`src/rtl/gtech_and3_reduce_pipe_pkg.sv`:
```
// Shared sizing helpers for the pipelined AND3 reduction tree.
// Levels, per-level node counts and offsets into the flattened level bus.
package gtech_reduce_pkg;

    localparam logic PAD_AND   = 1'b1;
    localparam int   MIN_WIDTH = 2;
    localparam int   MAX_WIDTH = 243;

    // Smallest L with 3**L >= n, i.e. the number of AND3 levels needed.
    function automatic int clog3(input int n);
        int levels;
        int span;
        levels = 0;
        span   = 1;
        while (span < n) begin
            span   = span * 3;
            levels = levels + 1;
        end
        return levels;
    endfunction

    // Node count at level k; level 0 is the raw operand width.
    function automatic int level_width(input int width, input int k);
        int n;
        n = width;
        for (int unsigned i = 0; i < unsigned'(k); i++) begin
            n = (n + 2) / 3;
        end
        return n;
    endfunction

    function automatic int level_offset(input int width, input int k);
        int off;
        off = 0;
        for (int unsigned i = 0; i < unsigned'(k); i++) begin
            off = off + level_width(width, int'(i));
        end
        return off;
    endfunction

endpackage

```
`src/rtl/gtech_and3_reduce_pipe_stage.sv`:
```
// One reduction level: ceil(N_IN/3) AND3 nodes followed by a data/valid
// register with a pass-through ready (ready = ~valid | downstream ready).
module gtech_and3_pipe_stage
    import gtech_reduce_pkg::*;
#(
    parameter int N_IN = 9
) (
    input  logic                    CP,
    input  logic                    CD,
    input  logic [N_IN-1:0]         i_data,
    input  logic                    i_valid,
    output logic                    o_ready,
    output logic [(N_IN+2)/3-1:0]   o_data,
    output logic                    o_valid,
    input  logic                    i_ready
);

    localparam int N_OUT = (N_IN + 2) / 3;

    logic [3*N_OUT-1:0] w_padded;
    logic [N_OUT-1:0]   w_and;
    logic [N_OUT-1:0]   r_data;
    logic               r_valid;

    // Missing inputs of the last node are tied to the AND identity.
    always_comb begin
        w_padded             = {(3*N_OUT){PAD_AND}};
        w_padded[N_IN-1:0]   = i_data;
    end

    always_comb begin
        w_and = '0;
        for (int unsigned j = 0; j < unsigned'(N_OUT); j++) begin
            w_and[j] = &w_padded[3*j +: 3];
        end
    end

    assign o_ready = ~r_valid | i_ready;

    // Data only loads with a valid word so junk on idle inputs never enters.
    always_ff @(posedge CP or negedge CD) begin
        if (!CD) begin
            r_valid <= 1'b0;
            r_data  <= '0;
        end else if (o_ready) begin
            r_valid <= i_valid;
            if (i_valid) begin
                r_data <= w_and;
            end
        end
    end

    assign o_data  = r_data;
    assign o_valid = r_valid;

endmodule

```
`src/rtl/gtech_and3_reduce_pipe.sv`:
```
// Pipelined wide AND reduction: LEVELS registered AND3 levels with a
// valid/ready handshake between each, one AND3 delay per cycle.
module gtech_and3_reduce_pipe
    import gtech_reduce_pkg::*;
#(
    parameter int WIDTH = 9
) (
    input  logic             CP,
    input  logic             CD,
    input  logic [WIDTH-1:0] DIN,
    input  logic             DIN_VALID,
    output logic             DIN_READY,
    output logic             Z,
    output logic             Z_VALID,
    input  logic             Z_READY
);

    localparam int LEVELS = clog3(WIDTH);
    localparam int BUS_W  = level_offset(WIDTH, LEVELS + 1);

    if (WIDTH < MIN_WIDTH || WIDTH > MAX_WIDTH) begin : g_bad_width
        $fatal(1, "gtech_and3_reduce_pipe: WIDTH %0d outside 2..243", WIDTH);
    end

    // All level outputs share one flat bus; level k sits at level_offset(k).
    logic [BUS_W-1:0] w_data;
    logic [LEVELS:0]  w_valid;

    assign w_data[WIDTH-1:0] = DIN;
    assign w_valid[0]        = DIN_VALID;

    for (genvar k = 1; k <= LEVELS; k++) begin : g_lvl
        localparam int NI   = level_width(WIDTH, k - 1);
        localparam int NO   = level_width(WIDTH, k);
        localparam int OFFI = level_offset(WIDTH, k - 1);
        localparam int OFFO = level_offset(WIDTH, k);

        logic w_rdy;
        logic w_rdy_out;

        // Ready chain kept per level so the combinational path is not one vector.
        if (k == LEVELS) begin : g_tail
            assign w_rdy_out = Z_READY;
        end else begin : g_link
            assign w_rdy_out = g_lvl[k+1].w_rdy;
        end

        gtech_and3_pipe_stage #(
            .N_IN (NI)
        ) u_stage (
            .CP      (CP),
            .CD      (CD),
            .i_data  (w_data[OFFI +: NI]),
            .i_valid (w_valid[k-1]),
            .o_ready (w_rdy),
            .o_data  (w_data[OFFO +: NO]),
            .o_valid (w_valid[k]),
            .i_ready (w_rdy_out)
        );
    end

    assign DIN_READY = g_lvl[1].w_rdy;
    assign Z         = w_data[BUS_W-1];
    assign Z_VALID   = w_valid[LEVELS];

endmodule

```
`config.mk`:
```
export PLATFORM = ihp-sg13g2
export DESIGN_NAME = gtech_and3_reduce_pipe
export DESIGN_NICKNAME = d
export VERILOG_FILES = /design/src/rtl/gtech_and3_reduce_pipe_pkg.sv /design/src/rtl/gtech_and3_reduce_pipe_stage.sv /design/src/rtl/gtech_and3_reduce_pipe.sv
export SDC_FILE = /design/constraint.sdc
export NUM_CORES = 1
export LEC_CHECK = 0
export BUFFER_PORTS_ARGS = -buffer_cell sg13g2_buf_4
export CAP_MARGIN = 20
export CORE_AREA = 18 18 81 84
export DETAILED_ROUTE_END_ITERATION = 10
export DIE_AREA = 0 0 99 102
export PLACE_DENSITY = 0.3
export SLEW_MARGIN = 20
export SYNTH_ARGS = -nofsm -noshare
export SYNTH_HDL_FRONTEND = slang
export SYNTH_HIERARCHICAL = 1
export SYNTH_SLANG_ARGS = --single-unit
```
`constraint.sdc`:
```
create_clock -name CP -period 0.8 [get_ports CP]
set_input_delay 0.08 -clock CP [delete_from_list [all_inputs] [get_ports CP]]
set_output_delay 0.08 -clock CP [all_outputs]
set_load 0.02 [all_outputs]
```
==> flow_metrics.tcl, run 1 <==
set metrics [dict create \
    route.metal4.wl_um 0 \
    worstPathRequired_ps 830 \
    ant_nets 0 \
    p_comb_frac 0.121 \
    p_leak_nw 208.3 \
    core_mm2 0.004010 \
    r2r_slack_ps 70 \
    place.gp.congestion 0.5346 \
    p_sw_frac 0.1559 \
    cp_num_buf_inv 0 \
    synth_fp_nets 33 \
    path_clk_slew_ps 40 \
    worst_slew_pin_slew_ps 75.19 \
    yosys_warnings 5 \
    cts_root_buf "buf_2" \
    fin_ws_ps 67.73 \
    cts_buffers 3 \
    power_density_mw_per_mm2 910.1 \
    crit_type "reg2reg" \
    place_ws_ps 52.52 \
    grt_pass1_wl_mm 1.692 \
    crit_path_start_kind "flip-flop" \
    hold_viol 0 \
    first_pass_iters 2 \
    antenna_found_initial 0 \
    rows 17 \
    cts_tree "built" \
    grt_pass1_vias 235 \
    drt-initial-drc-count 2 \
    n_tap_cell 0 \
    drive_gt1_frac 0.5897 \
    hpwl_um 931.3 \
    ir_drop_mv 2.020 \
    drv_fanout 0 \
    seqPwrFrac 0.641 \
    syn2layout_area_growth_pct 52.24 \
    switching_power_mw 0.1050 \
    syn-cell-area_um2 486.3 \
    diodes 0 \
    reg2reg_depth 4 \
    cts_sinks 6 \
    fin_tns_setup_ps 0 \
    grt_max_degree 7 \
    period_needed_ps 732.3 \
    nNetsFinal 53 \
    vias 189 \
    start_util 0.1213 \
    end_kind "flip-flop" \
    cp_max_fo 3 \
    cap_violations 0 \
    cts.path.max_buffers 2 \
    routedWlPerCell_um 27.46 \
    relSlewSlack 0.9700 \
    wl_metal2_um 393 \
    hold_path.class "in2reg" \
    overflow 0 \
    clkPwrFrac 0.238 \
    r2r-start "g_lvl[2].u_stage/o_valid" \
    min_to "g_lvl[1].u_stage/o_valid" \
    cts_max_level 1 \
    synth_cell_type_count 6 \
    clk_latency_ps 150 \
    wirelength_mm 1.071 \
    die_h_um 102 \
    ys_ff_latch 6 \
    ioPinCount 16 \
    dieArea_mm2 0.01010 \
    synth_seq_area_share 0.6045 \
    metal3_length_um 677 \
    setup_viol 0 \
    status "finished clean" \
    period_share 0.9153 \
    min_from "DIN_VALID" \
    hold_ws_ps 93.07 \
    holdPathStages 2 \
    synth_cells 20 \
    cp_cell_sequence "nand2b_2 > nand2b_2 > nand2_2 > mux2_1" \
    viasPerCell 4.846 \
    crit_family "simple AND/OR/NAND/NOR gates" \
    p_int_mw 0.5685 \
    rsz0062_at_grt "false" \
    fin_skew_ps 1.917 \
    drcViolationCount 0 \
    path_common_cell "nand2b_2" \
    crit_slowest_cell "dfrbpq_2" \
    track_usage 0.01763 \
    syn_area_per_cell_um2 24.31 \
    finalMaxSlewViolations 0 \
    die_x_um 99 \
    arrival_ps 760 \
    io_buffers 15 \
    timing.rr.end "g_lvl[1].u_stage/o_data[0]" \
    max_freq_mhz 1366 \
    slowest_delay_ps 200 \
]
## power groups by stage
stage	Combinational [mW]	Sequential (mW)	Clock (mW)
after global placement	0.0823	0.437	0
after CTS	0.0830	0.432	0.167
final	0.0817	0.432	0.160
after floorplan	0.0324	0.437	0
after global routing	0.0892	0.433	0.184
after detailed placement	0.0826	0.437	0
## through the flow
stage / utilization / instance area [um2] / instances / total power [mW]
finish: 0.1846 / 740.3 / 39 / 0.6737
global placement: 0.1760 / 705.8 / 35 / 0.5189
CTS: 0.1846 / 740.3 / 39 / 0.6818
floorplan: - / 488.1 / 20 / 0.4693
detailed placement: 0.1760 / 705.8 / 35 / 0.5197
global route: 0.1846 / 740.3 / 39 / 0.7062
## per-layer routing
layer,vias up,share of wire,global-route usage
Metal1,111,-,-
Metal2,78,0.37,0.03291
Metal3,0,0.63,0.03679
Metal4,0,0,0
Metal5,-,0,0
## repair_timing
item                       in CTS  in global routing
gates resized for setup         0                  0
setup buffers                   0                  0
hold buffers                    0                  0
setup endpoints to repair       0                  1
## how the worst max path moves through the flow
stage,from,to,slack (ps),depth (start not counted)
final,g_lvl[2].u_stage/o_valid,g_lvl[1].u_stage/o_data[0],70,4
after global routing,g_lvl[2].u_stage/o_valid,g_lvl[1].u_stage/o_data[0],2,4
after CTS,g_lvl[2].u_stage/o_valid,g_lvl[1].u_stage/o_data[0],50,4
after detailed placement,Z_READY,g_lvl[1].u_stage/o_data[1],50,5
after global placement,Z_READY,g_lvl[1].u_stage/o_data[1],70,5
after floorplan,g_lvl[2].u_stage/o_valid,g_lvl[1].u_stage/o_data[0],20,4
## layout by cell type, fill, tap and decap left out
cell type,n
buf_4,15
dfrbpq_1,5
and3_1,4
mux2_1,4
buf_2,3
nand2b_2,2
nand2_2,2
nand2b_1,2
buf_1,1
dfrbpq_2,1
## cell type report
cell class                 count  area, um2
clock buffer                   4      34.47
timing repair buffer          15      217.7
fill                         296       3270
multi-input combinational     14      192.3
sequential                     6      295.7
## synth_stat cells
library cell | instances | area [um2]
nand2_2 | 2 | 21.77
mux2_1 | 4 | 72.58
and3_1 | 4 | 50.80
dfrbpq_1 | 6 | 293.9
nand2b_2 | 2 | 29.03
nand2b_1 | 2 | 18.14
## sequential cells by signal, summed over array words and instances (netlist names)
name                   cells
g_lvl.u_stage/o_data       4
g_lvl.u_stage/o_valid      2
## cell families (layout without fill, tap and decap cells)
logic type	after synthesis	after routing	synth area share
mux	4	4	0.1493
simple gates	10	10	0.2463
buf+inv	0	19	0
flops	6	6	0.6045
No activity file was read; power rests on OpenSTA's default activity.
==> run 2, diff against run 1 <==
Settings changed: PLACE_DENSITY 0.3 to 0.36.
==> flow_metrics.tcl, run 2 (same netlist as run 1, synthesis figures left out) <==
set metrics [dict create \
    cap_violations 0 \
    ant_nets 0 \
    die_x_um 99 \
    cts_tree "built" \
    start_util 0.1213 \
    antenna_found_initial 0 \
    metal3_length_um 729 \
    overflow 0 \
    track_usage 0.01752 \
    nNetsFinal 57 \
    rsz0062_at_grt "false" \
    place_inst 36 \
    worstPathRequired_ps 830 \
    cts_buffers 3 \
    p_leak_nw 208.1 \
    routedWlPerCell_um 25.53 \
    syn2layout_area_growth_pct 58.58 \
    grt_max_degree 7 \
    arrival_ps 780 \
    viasPerCell 4.767 \
    end_kind "flip-flop" \
    clk_latency_ps 140 \
    wirelength_mm 1.098 \
    cts_max_level 1 \
    cts_root_buf "buf_2" \
    ioPinCount 16 \
    hold_path.class "in2reg" \
    dieArea_mm2 0.01010 \
    power_density_mw_per_mm2 876.8 \
    period_needed_ps 746.1 \
    layout.filler_cells 286 \
    die_h_um 102 \
    cp_max_fo 3 \
    layout_commonest_cell "buf_4" \
    status "finished clean" \
    route.metal4.wl_um 0 \
    ir_drop_mv 1.861 \
    path_clk_slew_ps 40 \
    first_pass_iters 2 \
    max_freq_mhz 1340 \
    fin_skew_ps 3.156 \
    cts_sinks 6 \
    crit_path_start_kind "flip-flop" \
    n_tap_cell 0 \
    place.gp.congestion 0.5197 \
    drcViolationCount 0 \
    period_share 0.9326 \
    grt_pass1_wl_mm 1.684 \
    drt-initial-drc-count 12 \
    crit_type "reg2reg" \
    stdcell_count 43 \
    drv_fanout 0 \
    grt_pass1_vias 233 \
    highest_layer "Metal3" \
    mostFrequentLayoutCells "buf_4 (15), dfrbpq_1 (5)" \
    hpwl_um 925.4 \
    finalMaxSlewViolations 0 \
    diodes 0 \
    fin_tns_setup_ps 0 \
    drive_gt1_frac 0.5581 \
    rows 17 \
    io_buffers 15 \
    worst_slew_pin_slew_ps 69.99 \
    vias 205 \
    cts.path.max_buffers 2 \
    largest_reg_flops 4 \
    hold_viol 0 \
    wl_metal2_um 369 \
    relSlewSlack 0.9721 \
    setup_viol 0 \
    final_core_util 0.1923 \
    core_mm2 0.004010 \
]
run 2: changes by cell type in the layout (fill, tap and decap cells not counted):
cell,change
buf_1,+3
buf_2,+1
run 2: where the power goes:
group          internal, mW  switching (mW)  total, mW
sequential            0.424         0.00718      0.431
combinational        0.0617          0.0275     0.0893
clock                0.0876          0.0676      0.155
run 2: metal layers:
metal,vias to the layer above,track usage
Metal3,0,0.04199
Metal4,0,0
Metal5,-,0
Metal2,86,0.02586
Metal1,119,-
run 2: final timing paths:
kind                       slack, ps                          to                      from  depth (start not counted)
min in group asynchronous        140  g_lvl[1].u_stage/o_data[0]                        CD                          1
max reg2reg                       50  g_lvl[1].u_stage/o_data[2]  g_lvl[2].u_stage/o_valid                          5
max in group asynchronous        630    g_lvl[1].u_stage/o_valid                        CD                          1
max                               50  g_lvl[1].u_stage/o_data[2]  g_lvl[2].u_stage/o_valid                          5
min                              100    g_lvl[1].u_stage/o_valid                 DIN_VALID                          2
min reg2reg                      310    g_lvl[2].u_stage/o_valid  g_lvl[1].u_stage/o_valid                          1
run 2: cell type report:
| cell class | count | area, um2 | share of cell area |
|---|---|---|---|
| flip-flops and latches | 6 | 295.7 | 0.3835 |
| repair buffers | 19 | 248.6 | 0.3224 |
| multi-input cells | 14 | 192.3 | 0.2494 |
| clock buffers | 4 | 34.47 | 0.04471 |
run 2: what timing repair did:
item | 4_1_cts | 5_1_grt
resized for setup | 0 | 1
hold buffers | 0 | 0
setup endpoints to repair | 0 | 1
setup buffers | 0 | 3
run 2: worst max-delay path: stages (launching register included):
cell and delay [ps]:
dfrbpq_2 190, nand2b_2 50, nand2b_2 110, buf_1 80
nand2_2 60, mux2_1 160
run 2: per-stage QoR:
step | area [um2] | setup WS, ps | hold slack [ps] | total power, mW
4_1_cts | 747.5 | 3.621 | 96.23 | 0.6788
2_1_floorplan | 488.1 | 21.64 | 176.8 | 0.4693
6_report | 771.1 | 53.92 | 100.3 | 0.6761
5_1_grt | 771.1 | 4.773 | 87.02 | 0.7060
3_3_place_gp | 713.1 | 74.81 | 249.4 | 0.5208
3_5_place_dp | 713.1 | 78.27 | 250.8 | 0.5212
==> run 3, diff against run 2 <==
Settings changed: REMOVE_ABC_BUFFERS from default to 1.
==> flow_metrics.tcl, run 3 (same netlist as run 1, synthesis figures left out) <==
set metrics [dict create \
    grt_pass1_wl_mm 1.634 \
    timing.rr.end "g_lvl[1].u_stage/o_data[1]" \
    syn2layout_area_growth_pct 57.46 \
    cp_cell_sequence "nand2b_2 > nand2b_2 > buf_2 > nand2_2 > mux2_1" \
    end_kind "flip-flop" \
    relSlewSlack 0.9708 \
    path_clk_slew_ps 40 \
    overflow 0 \
    drcViolationCount 0 \
    dieArea_mm2 0.01010 \
    cts_buffers 3 \
    routedWlPerCell_um 24.98 \
    wirelength_mm 1.049 \
    ioPinCount 16 \
    crit_type "reg2reg" \
    io_buffers 15 \
    arrival_ps 780 \
    cts.path.max_buffers 2 \
    cts_root_buf "buf_2" \
    clkPwrFrac 0.210 \
    p_leak_nw 206.4 \
    cap_violations 0 \
    n_tap_cell 0 \
    finalMaxSlewViolations 0 \
    core_mm2 0.004010 \
    slowest_delay_ps 190 \
    p_int_mw 0.5606 \
    max_freq_mhz 1332 \
    antenna_found_initial 0 \
    worst_slew_pin_slew_ps 73.13 \
    rows 17 \
    hpwl_um 906.2 \
    start_util 0.1213 \
    fin_tns_setup_ps 0 \
    cts_sinks 6 \
    holdPathStages 2 \
    clk_latency_ps 140 \
    ant_nets 0 \
    cp_num_buf_inv 1 \
    hold_ws_ps 101.7 \
    final_core_util 0.1910 \
    mostFrequentLayoutCells "buf_4 (15), buf_2 (5), dfrbpq_1 (5)" \
    reg2reg_depth 5 \
    die_x_um 99 \
    cp_max_fo 3 \
    grt_max_degree 7 \
    crit_path_start_kind "flip-flop" \
    vias 213 \
    ir_drop_mv 2.210 \
    track_usage 0.01669 \
    switching_power_mw 0.09879 \
    min_from "DIN_VALID" \
    nNetsFinal 57 \
    p_sw_frac 0.1498 \
    largest_reg_flops 4 \
    status "finished clean" \
    worstPathRequired_ps 830 \
    diodes 0 \
    hold_viol 0 \
    path_common_cell "nand2b_2" \
    p_comb_frac 0.135 \
    drive_gt1_frac 0.5952 \
    cts_tree "built" \
    r2r-start "g_lvl[2].u_stage/o_valid" \
    drt-initial-drc-count 14 \
    crit_family "simple AND/OR/NAND/NOR gates" \
    power_density_mw_per_mm2 861.4 \
    die_h_um 102 \
    period_needed_ps 750.6 \
    layout_commonest_cell "buf_4" \
    cts_max_level 1 \
    hold_path.class "in2reg" \
    r2r_slack_ps 50 \
    drv_fanout 0 \
    viasPerCell 5.071 \
    period_share 0.9382 \
    setup_viol 0 \
    crit_slowest_cell "dfrbpq_2" \
    fin_skew_ps 0.2949 \
    grt_pass1_vias 248 \
    first_pass_iters 2 \
    place.gp.congestion 0.5257 \
    seqPwrFrac 0.655 \
    min_to "g_lvl[1].u_stage/o_valid" \
]
-- run 3: cell types whose count changed in the layout (fill, tap and decap cells not counted), sizes merged --
cell  change
buf       -1
-- run 3: worst max path at each step --
stage,start,slack [ps],endpoint,cells after the start
CTS,g_lvl[2].u_stage/o_valid,8,g_lvl[1].u_stage/o_data[1],5
finish,g_lvl[2].u_stage/o_valid,50,g_lvl[1].u_stage/o_data[1],5
floorplan,g_lvl[2].u_stage/o_valid,-20,g_lvl[1].u_stage/o_data[0],4
global placement,Z_READY,70,g_lvl[1].u_stage/o_data[1],5
global route,g_lvl[2].u_stage/o_valid,-10,DIN_READY,4
detailed placement,Z_READY,80,g_lvl[1].u_stage/o_data[1],5
-- run 3: per-layer routing --
layer	global-route usage	wire length, um	vias up
Metal5	0	0	-
Metal4	0	0	0
Metal3	0.04088	719	0
Metal2	0.02351	329	95
Metal1	-	-	118
-- run 3: stage by stage --
step	worst slack (ps)	cell area (um2)	instances	total power, mW
5_1_grt	-10.96	765.7	42	0.6929
3_3_place_gp	74.06	711.2	36	0.5194
3_5_place_dp	79.58	711.2	36	0.5199
6_report	49.44	765.7	42	0.6596
2_1_floorplan	-17.37	486.3	20	0.4680
4_1_cts	8.259	745.7	40	0.6602
-- run 3: power groups by stage --
stage | logic [mW] | registers (mW) | clock network (mW)
floorplan | 0.0324 | 0.436 | 0
global placement | 0.0840 | 0.435 | 0
detailed placement | 0.0846 | 0.435 | 0
CTS | 0.0864 | 0.431 | 0.143
global route | 0.0968 | 0.434 | 0.162
finish | 0.0893 | 0.432 | 0.138
-- run 3: timing repair --
item	in CTS	in global routing
endpoints found under the setup margin	1	4
setup buffers	1	2
pin swaps	0	1
hold endpoints to repair	0	0
gates resized for setup	0	3
hold buffers	0	0
gates cloned	0	0
-- run 3: layout make-up --
cell class	count	area, um2
Sequential cell	6	295.7
Fill cell	294	3244
Timing Repair Buffer	19	250.4
Clock buffer	3	27.22
Multi-Input combinational cell	14	192.3
